--- src/rtl/rr_mux4_collector.sv ---
// ---------------------------------------------------------------------------
// rr_mux4_collector
//
// Purpose:
//   Gathering end of a 1-to-4 demux fabric. Four independent source channels,
//   each with a valid/ready handshake, merge into one registered output
//   stream. Channel selection is fair round-robin. The index of the channel
//   that supplied the held word is presented on out_sel, using the same 2-bit
//   selector encoding the demux side consumes. One output register gives
//   1-cycle latency at a sustained 1 word/cycle.
//
// Handshake semantics (both sides):
//   A word moves across an interface on a rising clk edge where valid and
//   ready are both high. A source must hold valid and data stable until the
//   word is accepted; this block does not check that. in_ready is
//   combinational, and at most one bit of it is high. out_valid never
//   depends on out_ready.
//
// Ports:
//   clk        in   1          system clock, rising edge
//   rst        in   1          synchronous reset, active-high, highest priority
//   in_valid   in   4          bit i: channel i presents a word
//   in_data    in   4*DATA_W   channel i word at [i*DATA_W +: DATA_W]
//   in_ready   out  4          bit i: channel i word accepted this cycle
//   out_valid  out  1          output register holds a word (FULL state)
//   out_data   out  DATA_W     held word
//   out_sel    out  2          source channel index of the held word
//   out_ready  in   1          downstream accepts the held word this cycle
//   out_parity out  1          only when RR_MUX_PARITY_EN is defined:
//                              XOR reduction of the held word
//
// Configuration macro:
//   RR_MUX_PARITY_EN  adds the registered out_parity output. When it is
//                     undefined the port and its logic are absent and all
//                     other behaviour is identical.
// ---------------------------------------------------------------------------
module rr_mux4_collector #(
    parameter int DATA_W = 8
) (
    input  logic                  clk,
    input  logic                  rst,
    input  logic [3:0]            in_valid,
    input  logic [4*DATA_W-1:0]   in_data,
    output logic [3:0]            in_ready,
    output logic                  out_valid,
    output logic [DATA_W-1:0]     out_data,
    output logic [1:0]            out_sel,
`ifdef RR_MUX_PARITY_EN
    output logic                  out_parity,
`endif
    input  logic                  out_ready
);

    // -----------------------------------------------------------------------
    // Output register state. out_valid is a direct decode of this state, so
    // the FSM is externally visible without an extra port.
    // -----------------------------------------------------------------------
    typedef enum logic {
        ST_EMPTY = 1'b0,
        ST_FULL  = 1'b1
    } state_e;

    state_e                state_q, state_d;
    logic [1:0]            ptr_q,   ptr_d;
    logic [DATA_W-1:0]     data_q,  data_d;
    logic [1:0]            sel_q,   sel_d;

    // Arbitration signals
    logic                  load_ok;
    logic                  any_valid;
    logic                  grant_found;
    logic [1:0]            grant_idx;
    logic [1:0]            cand;
    logic                  transfer;
    logic [DATA_W-1:0]     grant_word;

    // The register can take a new word when it is empty or when the word it
    // holds leaves on this same edge (drain and load together, no bubble).
    assign load_ok   = (state_q == ST_EMPTY) || out_ready;
    assign any_valid = |in_valid;

    // -----------------------------------------------------------------------
    // Round-robin search: ptr, ptr+1, ptr+2, ptr+3 (mod 4). The first channel
    // with in_valid set wins. The 2-bit wrap of cand gives the mod-4 order.
    // -----------------------------------------------------------------------
    always_comb begin
        grant_found = 1'b0;
        grant_idx   = 2'd0;
        cand        = ptr_q;
        for (int k = 0; k < 4; k++) begin
            cand = ptr_q + 2'(k);
            if (!grant_found && in_valid[cand]) begin
                grant_found = 1'b1;
                grant_idx   = cand;
            end
        end
    end

    // A grant becomes a transfer only when the register can load. Reset
    // suppresses acceptance so that no source believes its word was taken
    // while the register is being cleared.
    assign transfer   = !rst && load_ok && any_valid && grant_found;
    assign grant_word = in_data[grant_idx*DATA_W +: DATA_W];

    always_comb begin
        in_ready = 4'b0000;
        if (transfer) begin
            in_ready[grant_idx] = 1'b1;
        end
    end

    // -----------------------------------------------------------------------
    // Next-state logic for the output register and the round-robin pointer.
    // -----------------------------------------------------------------------
    always_comb begin
        state_d = state_q;
        ptr_d   = ptr_q;
        data_d  = data_q;
        sel_d   = sel_q;

        if (transfer) begin
            // New word loads; any held word leaves on the same edge.
            state_d = ST_FULL;
            data_d  = grant_word;
            sel_d   = grant_idx;
            ptr_d   = grant_idx + 2'd1;
        end else if ((state_q == ST_FULL) && out_ready) begin
            // Drain with nothing to replace it. data/sel keep their values.
            state_d = ST_EMPTY;
        end
        // Otherwise: idle when empty, or stalled when full; everything holds.
    end

    always_ff @(posedge clk) begin
        if (rst) begin
            state_q <= ST_EMPTY;
            ptr_q   <= 2'd0;
            data_q  <= '0;
            sel_q   <= 2'd0;
        end else begin
            state_q <= state_d;
            ptr_q   <= ptr_d;
            data_q  <= data_d;
            sel_q   <= sel_d;
        end
    end

    assign out_valid = (state_q == ST_FULL);
    assign out_data  = data_q;
    assign out_sel   = sel_q;

`ifdef RR_MUX_PARITY_EN
    // Parity travels with the word: it loads only on a transfer and therefore
    // holds together with out_data through stalls and drains.
    logic parity_q, parity_d;

    always_comb begin
        parity_d = parity_q;
        if (transfer) begin
            parity_d = ^grant_word;
        end
    end

    always_ff @(posedge clk) begin
        if (rst) begin
            parity_q <= 1'b0;
        end else begin
            parity_q <= parity_d;
        end
    end

    assign out_parity = parity_q;
`endif

endmodule

--- config.mk ---
export PLATFORM = ihp-sg13g2
export DESIGN_NAME = rr_mux4_collector
export DESIGN_NICKNAME = d
export VERILOG_FILES = /design/src/rtl/rr_mux4_collector.sv
export SDC_FILE = /design/constraint.sdc
export NUM_CORES = 1
export LEC_CHECK = 0
export BUFFER_PORTS_ARGS = -buffer_cell sg13g2_buf_2
export CORE_UTILIZATION = 33
export CTS_CLUSTER_SIZE = 5
export DETAILED_ROUTE_END_ITERATION = 16
export PLACE_DENSITY = 0.63
export RECOVER_POWER = 50
export SLEW_MARGIN = 20
export SYNTH_ARGS = -nofsm -noshare
export SYNTH_HDL_FRONTEND = slang
export SYNTH_SLANG_ARGS = --single-unit
--- constraint.sdc ---
create_clock -name clk -period 3 [get_ports clk]
set_clock_uncertainty 0.05 [all_clocks]
set_input_delay 0.3 -clock clk [delete_from_list [all_inputs] [get_ports clk]]
set_output_delay 0.3 -clock clk [all_outputs]
set_load 0.02 [all_outputs]
==> impl_metrics.prom, run 1 <==
# TYPE chip_impl_metric gauge
chip_impl_metric{name="simple_gate_share_of_the_synthesized_area",unit="%"} 35.1
chip_impl_info{name="hp-class",value="in2reg"} 1
chip_impl_metric{name="fill_cells",unit=""} 372
chip_impl_metric{name="cts-resized-gates",unit=""} 0
chip_impl_info{name="rsz_0062_raised_after_global_routing",value="no"} 1
chip_impl_metric{name="detailroute.wirelength.metal3",unit="um"} 1960
chip_impl_metric{name="max_clock_freq",unit="MHz"} 529
chip_impl_metric{name="fin_crit_sh",unit="%"} 63.0
chip_impl_info{name="tritoncts_clock_tree",value="built"} 1
chip_impl_metric{name="power_switching",unit="uW"} 139
chip_impl_metric{name="initial_core_util",unit="%"} 35.1
chip_impl_metric{name="quantity_of_i_o_buffers_inserted_on_ports",unit=""} 53
chip_impl_metric{name="cap_violations",unit=""} 0
chip_impl_info{name="synth_top_cells_by_area",value="dfrbpq_1 (33%), nand3b_1 (11%), o21ai_1 (9.5%)"} 1
chip_impl_info{name="synth_top_cell_by_area",value="dfrbpq_1"} 1
chip_impl_metric{name="post_synth_instance_area",unit="um2"} 1910
chip_impl_metric{name="number_of_vias_in_the_routed_layout",unit=""} 1132
chip_impl_metric{name="clockBufferDepth",unit=""} 2
chip_impl_metric{name="tightest_slew",unit="ps"} 523
chip_impl_metric{name="grt_first_pass_wirelength",unit="um"} 7710
chip_impl_metric{name="switching_share",unit="%"} 27.2
chip_impl_metric{name="core_area",unit="um2"} 5450
chip_impl_metric{name="p_leak",unit="nW"} 191
chip_impl_metric{name="buffer_count_from_post_cts_setup_fixing",unit=""} 0
chip_impl_info{name="synth_top_cells_by_count",value="o21ai_1 (20), nand3b_1 (16), dfrbpq_1 (13), a21oi_1 (12), a221oi_1 (9)"} 1
chip_impl_metric{name="clockPowerShare",unit="%"} 15.0
chip_impl_metric{name="drc_errors",unit=""} 0
chip_impl_metric{name="post_synth.cell_area_avg",unit="um2"} 14.3
chip_impl_info{name="worstReg2RegEnd",value="out_data[3]$_SDFFE_PP0P_"} 1
chip_impl_metric{name="combPwrFrac",unit="%"} 30.7
chip_impl_metric{name="grt_use_total",unit="%"} 5.52
chip_impl_metric{name="wl_per_cell",unit="um"} 24.5
chip_impl_info{name="worst_setup_path_end_kind",value="output pin"} 1
chip_impl_metric{name="ant_nets",unit=""} 0
chip_impl_metric{name="ir_drop",unit="uV"} 2180
chip_impl_metric{name="io_pins",unit=""} 54
chip_impl_metric{name="wl_metal4",unit="um"} 141
chip_impl_metric{name="setup_tns",unit="ps"} 0
chip_impl_metric{name="vias_per_cell",unit=""} 5.55
chip_impl_metric{name="post_route_cells_drive_above_1_share",unit="%"} 23.5
chip_impl_info{name="min_to",value="out_sel[1]$_SDFFE_PP0P_"} 1
chip_impl_metric{name="report.final.slew_viol_count",unit=""} 0
chip_impl_metric{name="rr_worst_depth",unit=""} 7
chip_impl_metric{name="r2r_slack",unit="ps"} 1320
chip_impl_metric{name="grt_max_degree",unit=""} 9
chip_impl_metric{name="area_growth_syn_to_layout",unit="%"} 27.9
chip_impl_metric{name="cts.htree.levels",unit=""} 1
chip_impl_metric{name="maxSlewHeadroom",unit="%"} 79.1
chip_impl_info{name="postSynth.topFlopCell",value="dfrbpq_1"} 1
chip_impl_metric{name="intPower",unit="uW"} 372
chip_impl_metric{name="path_clk_slew",unit="ps"} 50
chip_impl_metric{name="via_count_of_the_first_global_routing_pass",unit=""} 1166
chip_impl_metric{name="fraction_of_the_mapped_netlist_area_in_compound_gates",unit="%"} 22.8
chip_impl_metric{name="diodes",unit=""} 0
chip_impl_metric{name="cp.arrival",unit="ps"} 1540
chip_impl_metric{name="cts.sinks",unit=""} 13
chip_impl_metric{name="synth_mux_area_share",unit="%"} 0
chip_impl_metric{name="post_synth_inst_count",unit=""} 134
chip_impl_metric{name="fp.dieW",unit="um"} 111
chip_impl_metric{name="synth.top_cell.area_share",unit="%"} 33.3
chip_impl_metric{name="gpl.final_weighted_congestion",unit=""} 0.498
chip_impl_metric{name="cts_made_buffers",unit=""} 3
chip_impl_metric{name="min_period",unit="ps"} 1890
chip_impl_metric{name="finalWirelength",unit="um"} 4990
chip_impl_metric{name="clk-insertion-delay-late",unit="ps"} 180
chip_impl_metric{name="report.final.setup_viol",unit=""} 0
chip_impl_metric{name="first_pass_iters",unit=""} 4
chip_impl_metric{name="whs_path_depth",unit=""} 2
chip_impl_info{name="crit_type",value="reg2out"} 1
chip_impl_metric{name="core.rowCount",unit=""} 19
chip_impl_metric{name="ys.warnings.count",unit=""} 1
chip_impl_metric{name="design.final.nets",unit=""} 244
chip_impl_info{name="most_repeated_cell_in_the_gate_level_netlist_after_synthesis",value="o21ai_1"} 1
chip_impl_metric{name="peak_fanout_along_the_critical_path",unit=""} 8
chip_impl_info{name="timing.rr.start",value="ptr_q[1]$_SDFFE_PP0P_"} 1
chip_impl_metric{name="die_height",unit="um"} 111
chip_impl_metric{name="synth_seq_area_share",unit="%"} 33.3
chip_impl_info{name="outcome",value="finished, final reports clean"} 1
chip_impl_metric{name="tap-cell-count",unit=""} 0
chip_impl_metric{name="synth_xor_area_share",unit="%"} 0.759
chip_impl_metric{name="detail_route.iter0.violations",unit=""} 60
chip_impl_metric{name="number_of_antenna_violations_at_the_first_check_in_global_routing",unit=""} 0
chip_impl_info{name="cts.root.buffer_cell",value="buf_4"} 1
chip_impl_info{name="dominant_combinational_cell_family_by_area_after_synthesis",value="simple AND/OR/NAND/NOR gates"} 1
chip_impl_metric{name="share_seq_of_total_power",unit="%"} 54.3
chip_impl_metric{name="finalHoldViolCount",unit=""} 0
chip_impl_info{name="holdCritStartpoint",value="rst"} 1
chip_impl_metric{name="grt_remaining_overflow",unit=""} 0
chip_impl_info{name="worstSetupStartpointType",value="flip-flop"} 1
chip_impl_metric{name="place.detailed.instances",unit=""} 200
chip_impl_metric{name="die_area",unit="um2"} 12300
chip_impl_metric{name="number_of_non_filler_instances_in_the_completed_layout",unit=""} 204
chip_impl_metric{name="ys_ff_latch",unit=""} 13
chip_impl_metric{name="routedLengthmetal2",unit="um"} 2900
chip_impl_metric{name="synthDistinctLibCells",unit=""} 26
chip_impl_metric{name="fanout_violations",unit=""} 0
chip_impl_metric{name="powerDensity",unit="nW/um2"} 209
chip_impl_metric{name="cp.required",unit="ps"} 2650
chip_impl_metric{name="place_hpwl",unit="um"} 4320
chip_impl_metric{name="cts_hold_repair.buffers",unit=""} 0
## logic make-up (layout without fill, tap and decap cells)
| logic type | Yosys count | count (layout) |
|---|---|---|
| AOI/OAI and AO/OA | 42 | 42 |
| DFF | 13 | 13 |
| and+or+nand+nor | 63 | 63 |
| xor gates and xnor gates | 1 | 1 |
| buffers and inverters | 14 | 72 |
| other | 1 | 13 |
## flip-flops by register name (all words and copies together) (netlist names)
signal / count
out_data: 8
out_valid: 1
ptr_q: 2
out_sel: 2
## routing by layer
layer   vias to the layer above  global-route usage [%]  part of all wire, %
Metal4                        0                       0                  2.8
Metal3                       28                    7.86                   39
Metal1                      622                       -                    -
Metal2                      482                    15.2                   58
Metal5                        -                       0                    0
## cell type report
class / instances / area [um2] / area share (%)
inverter: 4 / 21.8 / 0.890
tie: 13 / 94.3 / 3.86
clock buffer: 3 / 43.5 / 1.78
clock inverter: 1 / 5.44 / 0.223
timing repair buffer: 64 / 541 / 22.1
sequential: 13 / 637 / 26.0
multi-input combinational: 106 / 1100 / 45.1
## worst max-delay path by stage
stage	to	slack, ps	cells after the start	startpoint
floorplan	in_ready[3]	1660	5	in_valid[0]
global placement	in_ready[3]	1240	7	in_valid[2]
detailed placement	in_ready[3]	1150	7	in_valid[2]
CTS	in_ready[3]	1120	6	ptr_q[1]$_SDFFE_PP0P_
global route	in_ready[3]	980	6	ptr_q[1]$_SDFFE_PP0P_
finish	in_ready[3]	1110	6	ptr_q[1]$_SDFFE_PP0P_
## stage by stage
stage          power, mW  hold WS [ps]  setup WS [ps]  util (%)  area [um2]
6_report           0.511           232           1110      44.9        2450
5_1_grt            0.538           230            984      44.9        2450
4_1_cts            0.521           234           1120      45.6        2480
3_5_place_dp       0.444           255           1150      44.7        2430
3_3_place_gp       0.439           244           1240      44.7        2430
2_1_floorplan      0.389           244           1660         -        2000
## power by group through the flow
stage / Combinational, mW / Clock, mW / Sequential, mW
after floorplan: 0.0978 / 0 / 0.291
after global placement: 0.159 / 0 / 0.280
after detailed placement: 0.163 / 0 / 0.282
after CTS: 0.163 / 0.0796 / 0.278
after global routing: 0.173 / 0.0858 / 0.279
final: 0.157 / 0.0767 / 0.277
## cell usage in the layout, fill, tap and decap left out, types with 6 or more instances in the layout
cell type / synthesis / layout
buf_1: 3 / 22
and2_1: 8 / 8
a221oi_1: 9 / 9
dfrbpq_1: 13 / 13
nor2b_1: 6 / 6
tiehi: 1 / 13
or3_1: 8 / 8
a21oi_1: 12 / 12
nor2_1: 4 / 6
o21ai_1: 20 / 20
buf_2: 3 / 42
nand3b_1: 16 / 16
## critical path, stage by stage, from the launching register on
cell,delay [ps]
dfrbpq_1,250
nand2_1,90
a221oi_1,440
buf_1,240
buf_1,170
nor3_1,70
buf_2,110
Note: power is estimated with default switching activity, not from simulation.
==> inputs of run 2 (changes only) <==
--- a/config.mk
+++ b/config.mk
@@ -5,6 +5,7 @@
 export SDC_FILE = /design/constraint.sdc
 export NUM_CORES = 1
 export LEC_CHECK = 0
+export ABC_AREA = 1
 export BUFFER_PORTS_ARGS = -buffer_cell sg13g2_buf_2
 export CORE_UTILIZATION = 33
 export CTS_CLUSTER_SIZE = 5
==> constraint.sdc (replaced) <==
create_clock -name clk -period 1.6 [get_ports clk]
set_clock_uncertainty 0.05 [all_clocks]
set_input_delay 0.16 -clock clk [delete_from_list [all_inputs] [get_ports clk]]
set_output_delay 0.16 -clock clk [all_outputs]
set_load 0.02 [all_outputs]
==> run 2 against run 1 <==
  * The flow now finishes with violations (setup timing)
  * Design area up 35%
  * Sequential cell count unchanged
  * Die area up 16%
  * Critical path depth up 3
  * Hold slack worse by 110 ps
  * Total power rose to 4.5 times the previous value
  * Non-clock buffer count up 25
==> impl_metrics.prom, run 2 <==
# TYPE chip_impl_metric gauge
chip_impl_info{name="most_repeated_cell_in_the_gate_level_netlist_after_synthesis",value="nand2_1"} 1
chip_impl_metric{name="grtUsagemetal4",unit="%"} 0
chip_impl_info{name="top_usage_layer",value="Metal2"} 1
chip_impl_metric{name="ff_latch_area",unit="um2"} 640
chip_impl_metric{name="report.final.slew_viol_count",unit=""} 0
chip_impl_metric{name="clk-insertion-delay-late",unit="ps"} 180
chip_impl_metric{name="clockBufferDepth",unit=""} 2
chip_impl_info{name="layout_common_cells",value="buf_2 (54), nand2_1 (34), nand2_2 (34), buf_1 (24), nand3_1 (21)"} 1
chip_impl_metric{name="first_pass_iters",unit=""} 4
chip_impl_info{name="postSynth.topFlopCell",value="dfrbpq_1"} 1
chip_impl_info{name="min_to",value="out_sel[0]$_SDFFE_PP0P_"} 1
chip_impl_info{name="worstSetupStartpointType",value="flip-flop"} 1
chip_impl_info{name="critical_path.most_common_cell",value="buf_8"} 1
chip_impl_metric{name="finalWirelength",unit="um"} 5810
chip_impl_metric{name="die_height",unit="um"} 120
chip_impl_info{name="hp-class",value="in2reg"} 1
chip_impl_metric{name="grt_max_degree",unit=""} 9
chip_impl_info{name="path_cells",value="buf_8 -> xnor2_1 -> nor2_2 -> o21ai_1 -> nor2b_2 -> nand2_2 -> buf_8 -> nor2_2 -> buf_8"} 1
chip_impl_info{name="violations_in_the_final_reports",value="setup timing"} 1
chip_impl_info{name="worst_setup_path_end_kind",value="output pin"} 1
chip_impl_metric{name="post_synth.cell_area_avg",unit="um2"} 12.2
chip_impl_metric{name="initial_core_util",unit="%"} 33.8
chip_impl_info{name="crit_family",value="simple AND/OR/NAND/NOR gates"} 1
chip_impl_metric{name="powerDensity",unit="nW/um2"} 690
chip_impl_metric{name="post_synth_inst_count",unit=""} 193
chip_impl_metric{name="cts_made_buffers",unit=""} 3
chip_impl_info{name="synth_top_cells_by_count",value="nand2_1 (48), nand3_1 (21), nand2_2 (20), inv_1 (19), a21oi_1 (18)"} 1
chip_impl_metric{name="area_growth_syn_to_layout",unit="%"} 39.4
chip_impl_metric{name="wl_metal4",unit="um"} 232
chip_impl_metric{name="number_of_vias_in_the_routed_layout",unit=""} 1435
chip_impl_info{name="tritoncts_clock_tree",value="built"} 1
chip_impl_metric{name="rr_worst_depth",unit=""} 13
chip_impl_metric{name="post_route_utilization",unit="%"} 47.2
chip_impl_metric{name="core_area",unit="um2"} 6990
chip_impl_metric{name="cts.sinks",unit=""} 13
chip_impl_metric{name="wl_per_cell",unit="um"} 20.0
chip_impl_metric{name="synth.top_cell.area_share",unit="%"} 26.9
chip_impl_metric{name="cts_hold_repair.buffers",unit=""} 0
chip_impl_metric{name="via_count_of_the_first_global_routing_pass",unit=""} 1423
chip_impl_metric{name="worst_path_largest_cell_delay",unit="ps"} 230
chip_impl_info{name="holdCritStartpoint",value="rst"} 1
chip_impl_metric{name="vias_per_cell",unit=""} 4.95
chip_impl_metric{name="detail_route.iter0.violations",unit=""} 96
chip_impl_metric{name="p_leak",unit="nW"} 250
chip_impl_info{name="worst_path_max_delay_cell",value="dfrbpq_2"} 1
chip_impl_info{name="worstReg2RegEnd",value="out_data[0]$_SDFFE_PP0P_"} 1
chip_impl_metric{name="place.detailed.instances",unit=""} 262
chip_impl_metric{name="flip_flop_count_of_the_largest_register_all_copies_and_words_added",unit=""} 8
chip_impl_metric{name="min_period",unit="ps"} 1620
chip_impl_metric{name="ir_drop",unit="uV"} 5510
chip_impl_metric{name="cp.arrival",unit="ps"} 1410
chip_impl_metric{name="placed_cell_area",unit="um2"} 2850
chip_impl_metric{name="place_hpwl",unit="um"} 4440
chip_impl_info{name="crit_type",value="reg2out"} 1
chip_impl_metric{name="number_of_antenna_violations_at_the_first_check_in_global_routing",unit=""} 0
chip_impl_metric{name="cap_violations",unit=""} 0
chip_impl_info{name="synth_top_cells_by_area",value="dfrbpq_1 (27%), nand2_1 (15%), nand2_2 (9.2%)"} 1
chip_impl_metric{name="whs_path_depth",unit=""} 2
chip_impl_metric{name="fin_crit_sh",unit="%"} 101
chip_impl_metric{name="max_clock_freq",unit="MHz"} 619
chip_impl_metric{name="grt_remaining_overflow",unit=""} 0
chip_impl_metric{name="grt.metal2_usage",unit="%"} 13.6
chip_impl_metric{name="report.final.setup_viol",unit=""} 3
chip_impl_metric{name="grt_use_total",unit="%"} 5.19
chip_impl_metric{name="grt_use_metal3",unit="%"} 7.83
chip_impl_metric{name="design_area",unit="um2"} 3300
chip_impl_metric{name="routedLengthmetal2",unit="um"} 3350
chip_impl_metric{name="core.rowCount",unit=""} 22
chip_impl_metric{name="fanout_violations",unit=""} 0
chip_impl_metric{name="r2r_slack",unit="ps"} 50
chip_impl_info{name="synth_top_cell_by_area",value="dfrbpq_1"} 1
chip_impl_metric{name="cp.required",unit="ps"} 1390
chip_impl_metric{name="cts.htree.levels",unit=""} 1
chip_impl_info{name="outcome",value="finished with violations"} 1
chip_impl_metric{name="multi_input_area",unit="um2"} 1490
chip_impl_info{name="cts.root.buffer_cell",value="buf_4"} 1
chip_impl_metric{name="ant_nets",unit=""} 0
chip_impl_info{name="timing.rr.start",value="ptr_q[0]$_SDFFE_PP0P_"} 1
chip_impl_info{name="rsz_0062_raised_after_global_routing",value="yes"} 1
chip_impl_metric{name="path_clk_slew",unit="ps"} 50
chip_impl_metric{name="drc_errors",unit=""} 0
chip_impl_metric{name="finalHoldViolCount",unit=""} 0
chip_impl_metric{name="tap-cell-count",unit=""} 0
chip_impl_metric{name="diodes",unit=""} 0
chip_impl_info{name="layout.cells.most_common",value="buf_2"} 1
chip_impl_metric{name="fp.dieW",unit="um"} 120
chip_impl_metric{name="io_pins",unit=""} 54
chip_impl_metric{name="synthDistinctLibCells",unit=""} 25
chip_impl_metric{name="die_area",unit="um2"} 14300
chip_impl_metric{name="maxSlewHeadroom",unit="%"} 90.6
chip_impl_metric{name="design.final.nets",unit=""} 330
chip_impl_metric{name="ys.warnings.count",unit=""} 1
chip_impl_metric{name="peak_fanout_along_the_critical_path",unit=""} 5
chip_impl_metric{name="gpl.final_weighted_congestion",unit=""} 0.511
chip_impl_metric{name="number_of_non_filler_instances_in_the_completed_layout",unit=""} 290
chip_impl_metric{name="post_synth_instance_area",unit="um2"} 2360
chip_impl_metric{name="tightest_slew",unit="ps"} 236
chip_impl_metric{name="ys_ff_latch",unit=""} 13
chip_impl_metric{name="final_hold_slack",unit="ps"} 121
chip_impl_metric{name="detailroute.wirelength.metal3",unit="um"} 2230
chip_impl_metric{name="synth_seq_area_share",unit="%"} 26.9
chip_impl_metric{name="pre_cts_ws",unit="ps"} 4.18
chip_impl_metric{name="worst_slack",unit="ps"} -16.7
chip_impl_metric{name="fill_cells",unit=""} 438
chip_impl_metric{name="quantity_of_i_o_buffers_inserted_on_ports",unit=""} 53
chip_impl_metric{name="grt_first_pass_wirelength",unit="um"} 8470
chip_impl_metric{name="post_route_cells_drive_above_1_share",unit="%"} 46.9
chip_impl_metric{name="timing.critical_path.buf_inv",unit=""} 3
## run 2: cell types whose count changed in the layout (fill, tap and decap cells not counted), moves of 8 or more
cell	before	now
a221oi_1	9	0
and2_1	8	0
buf_2	42	54
buf_8	0	9
inv_1	5	20
nand2_1	4	34
nand2_2	0	34
nand3_1	0	21
nand3b_1	16	0
nor2_2	1	14
nor3_2	0	9
o21ai_1	20	1
or3_1	8	0
## run 2: cell families after synthesis
logic type      after synthesis  share of synthesized area (%)
buf+inv                      29                           13.3
other cells                   1                          0.307
flops                        13                           26.9
simple gates                129                           51.0
xor+xnor                      2                           1.23
compound gates               19                           7.29
## run 2: worst max-delay path by stage
| stage | from | end | slack [ps] | cells after the start |
|---|---|---|---|---|
| 4_1_cts | ptr_q[0]$_SDFFE_PP0P_ | in_ready[1] | 0.3 | 9 |
| 6_report | ptr_q[0]$_SDFFE_PP0P_ | in_ready[1] | -20 | 9 |
| 5_1_grt | ptr_q[0]$_SDFFE_PP0P_ | in_ready[2] | -120 | 12 |
| 3_5_place_dp | ptr_q[0]$_SDFFE_PP0P_ | in_ready[0] | 4 | 9 |
| 2_1_floorplan | ptr_q[0]$_SDFFE_PP0P_ | ptr_q[1]$_SDFFE_PP0P_ | 210 | 12 |
| 3_3_place_gp | ptr_q[0]$_SDFFE_PP0P_ | in_ready[0] | 30 | 9 |
## run 2: timing repair
action                                  in CTS  in global routing
pin swaps                                    3                 23
setup buffers                               11                 18
resized for setup                            5                 30
endpoints found under the setup margin       4                 12
## run 2: per-stage QoR
step	total power [mW]	setup TNS, ps
after floorplan	1.50	0
after global placement	1.65	0
after detailed placement	1.65	0
after CTS	1.92	0
after global routing	2.44	-690
final	2.27	-35.1
## run 2: metal layers
layer / vias to the layer above / share of wire, %
Metal1: 804 / -
Metal2: 592 / 58
Metal3: 39 / 38
Metal5: - / 0
Metal4: 0 / 4.0
## run 2: final cells by class
class | count | area share [%]
flip-flops and latches | 13 | 19.4
inverters | 21 | 3.69
tie cells | 13 | 2.86
multi-input cells | 150 | 45.1
repair buffers | 89 | 27.5
clock inverters | 1 | 0.165
clock buffers | 3 | 1.32
## run 2: worst register-to-register path, stage by stage (launching register included)
cell and delay (ps):
dfrbpq_2 230, buf_8 90, xnor2_1 150, nor2_2 90, o21ai_1 110, nor2b_2 140, nand2_2 130, buf_1 110
nor2_2 70, buf_8 100, nand2_1 60, nand2_2 40, nor3_2 30, nor2b_2 40
## run 2: power breakdown
part / total [mW] / switching, mW / internal (mW)
Sequential: 0.565 / 0.0346 / 0.530
Clock: 0.145 / 0.0734 / 0.0712
Combinational: 1.57 / 0.838 / 0.728
Total: 2.27 / 0.945 / 1.33
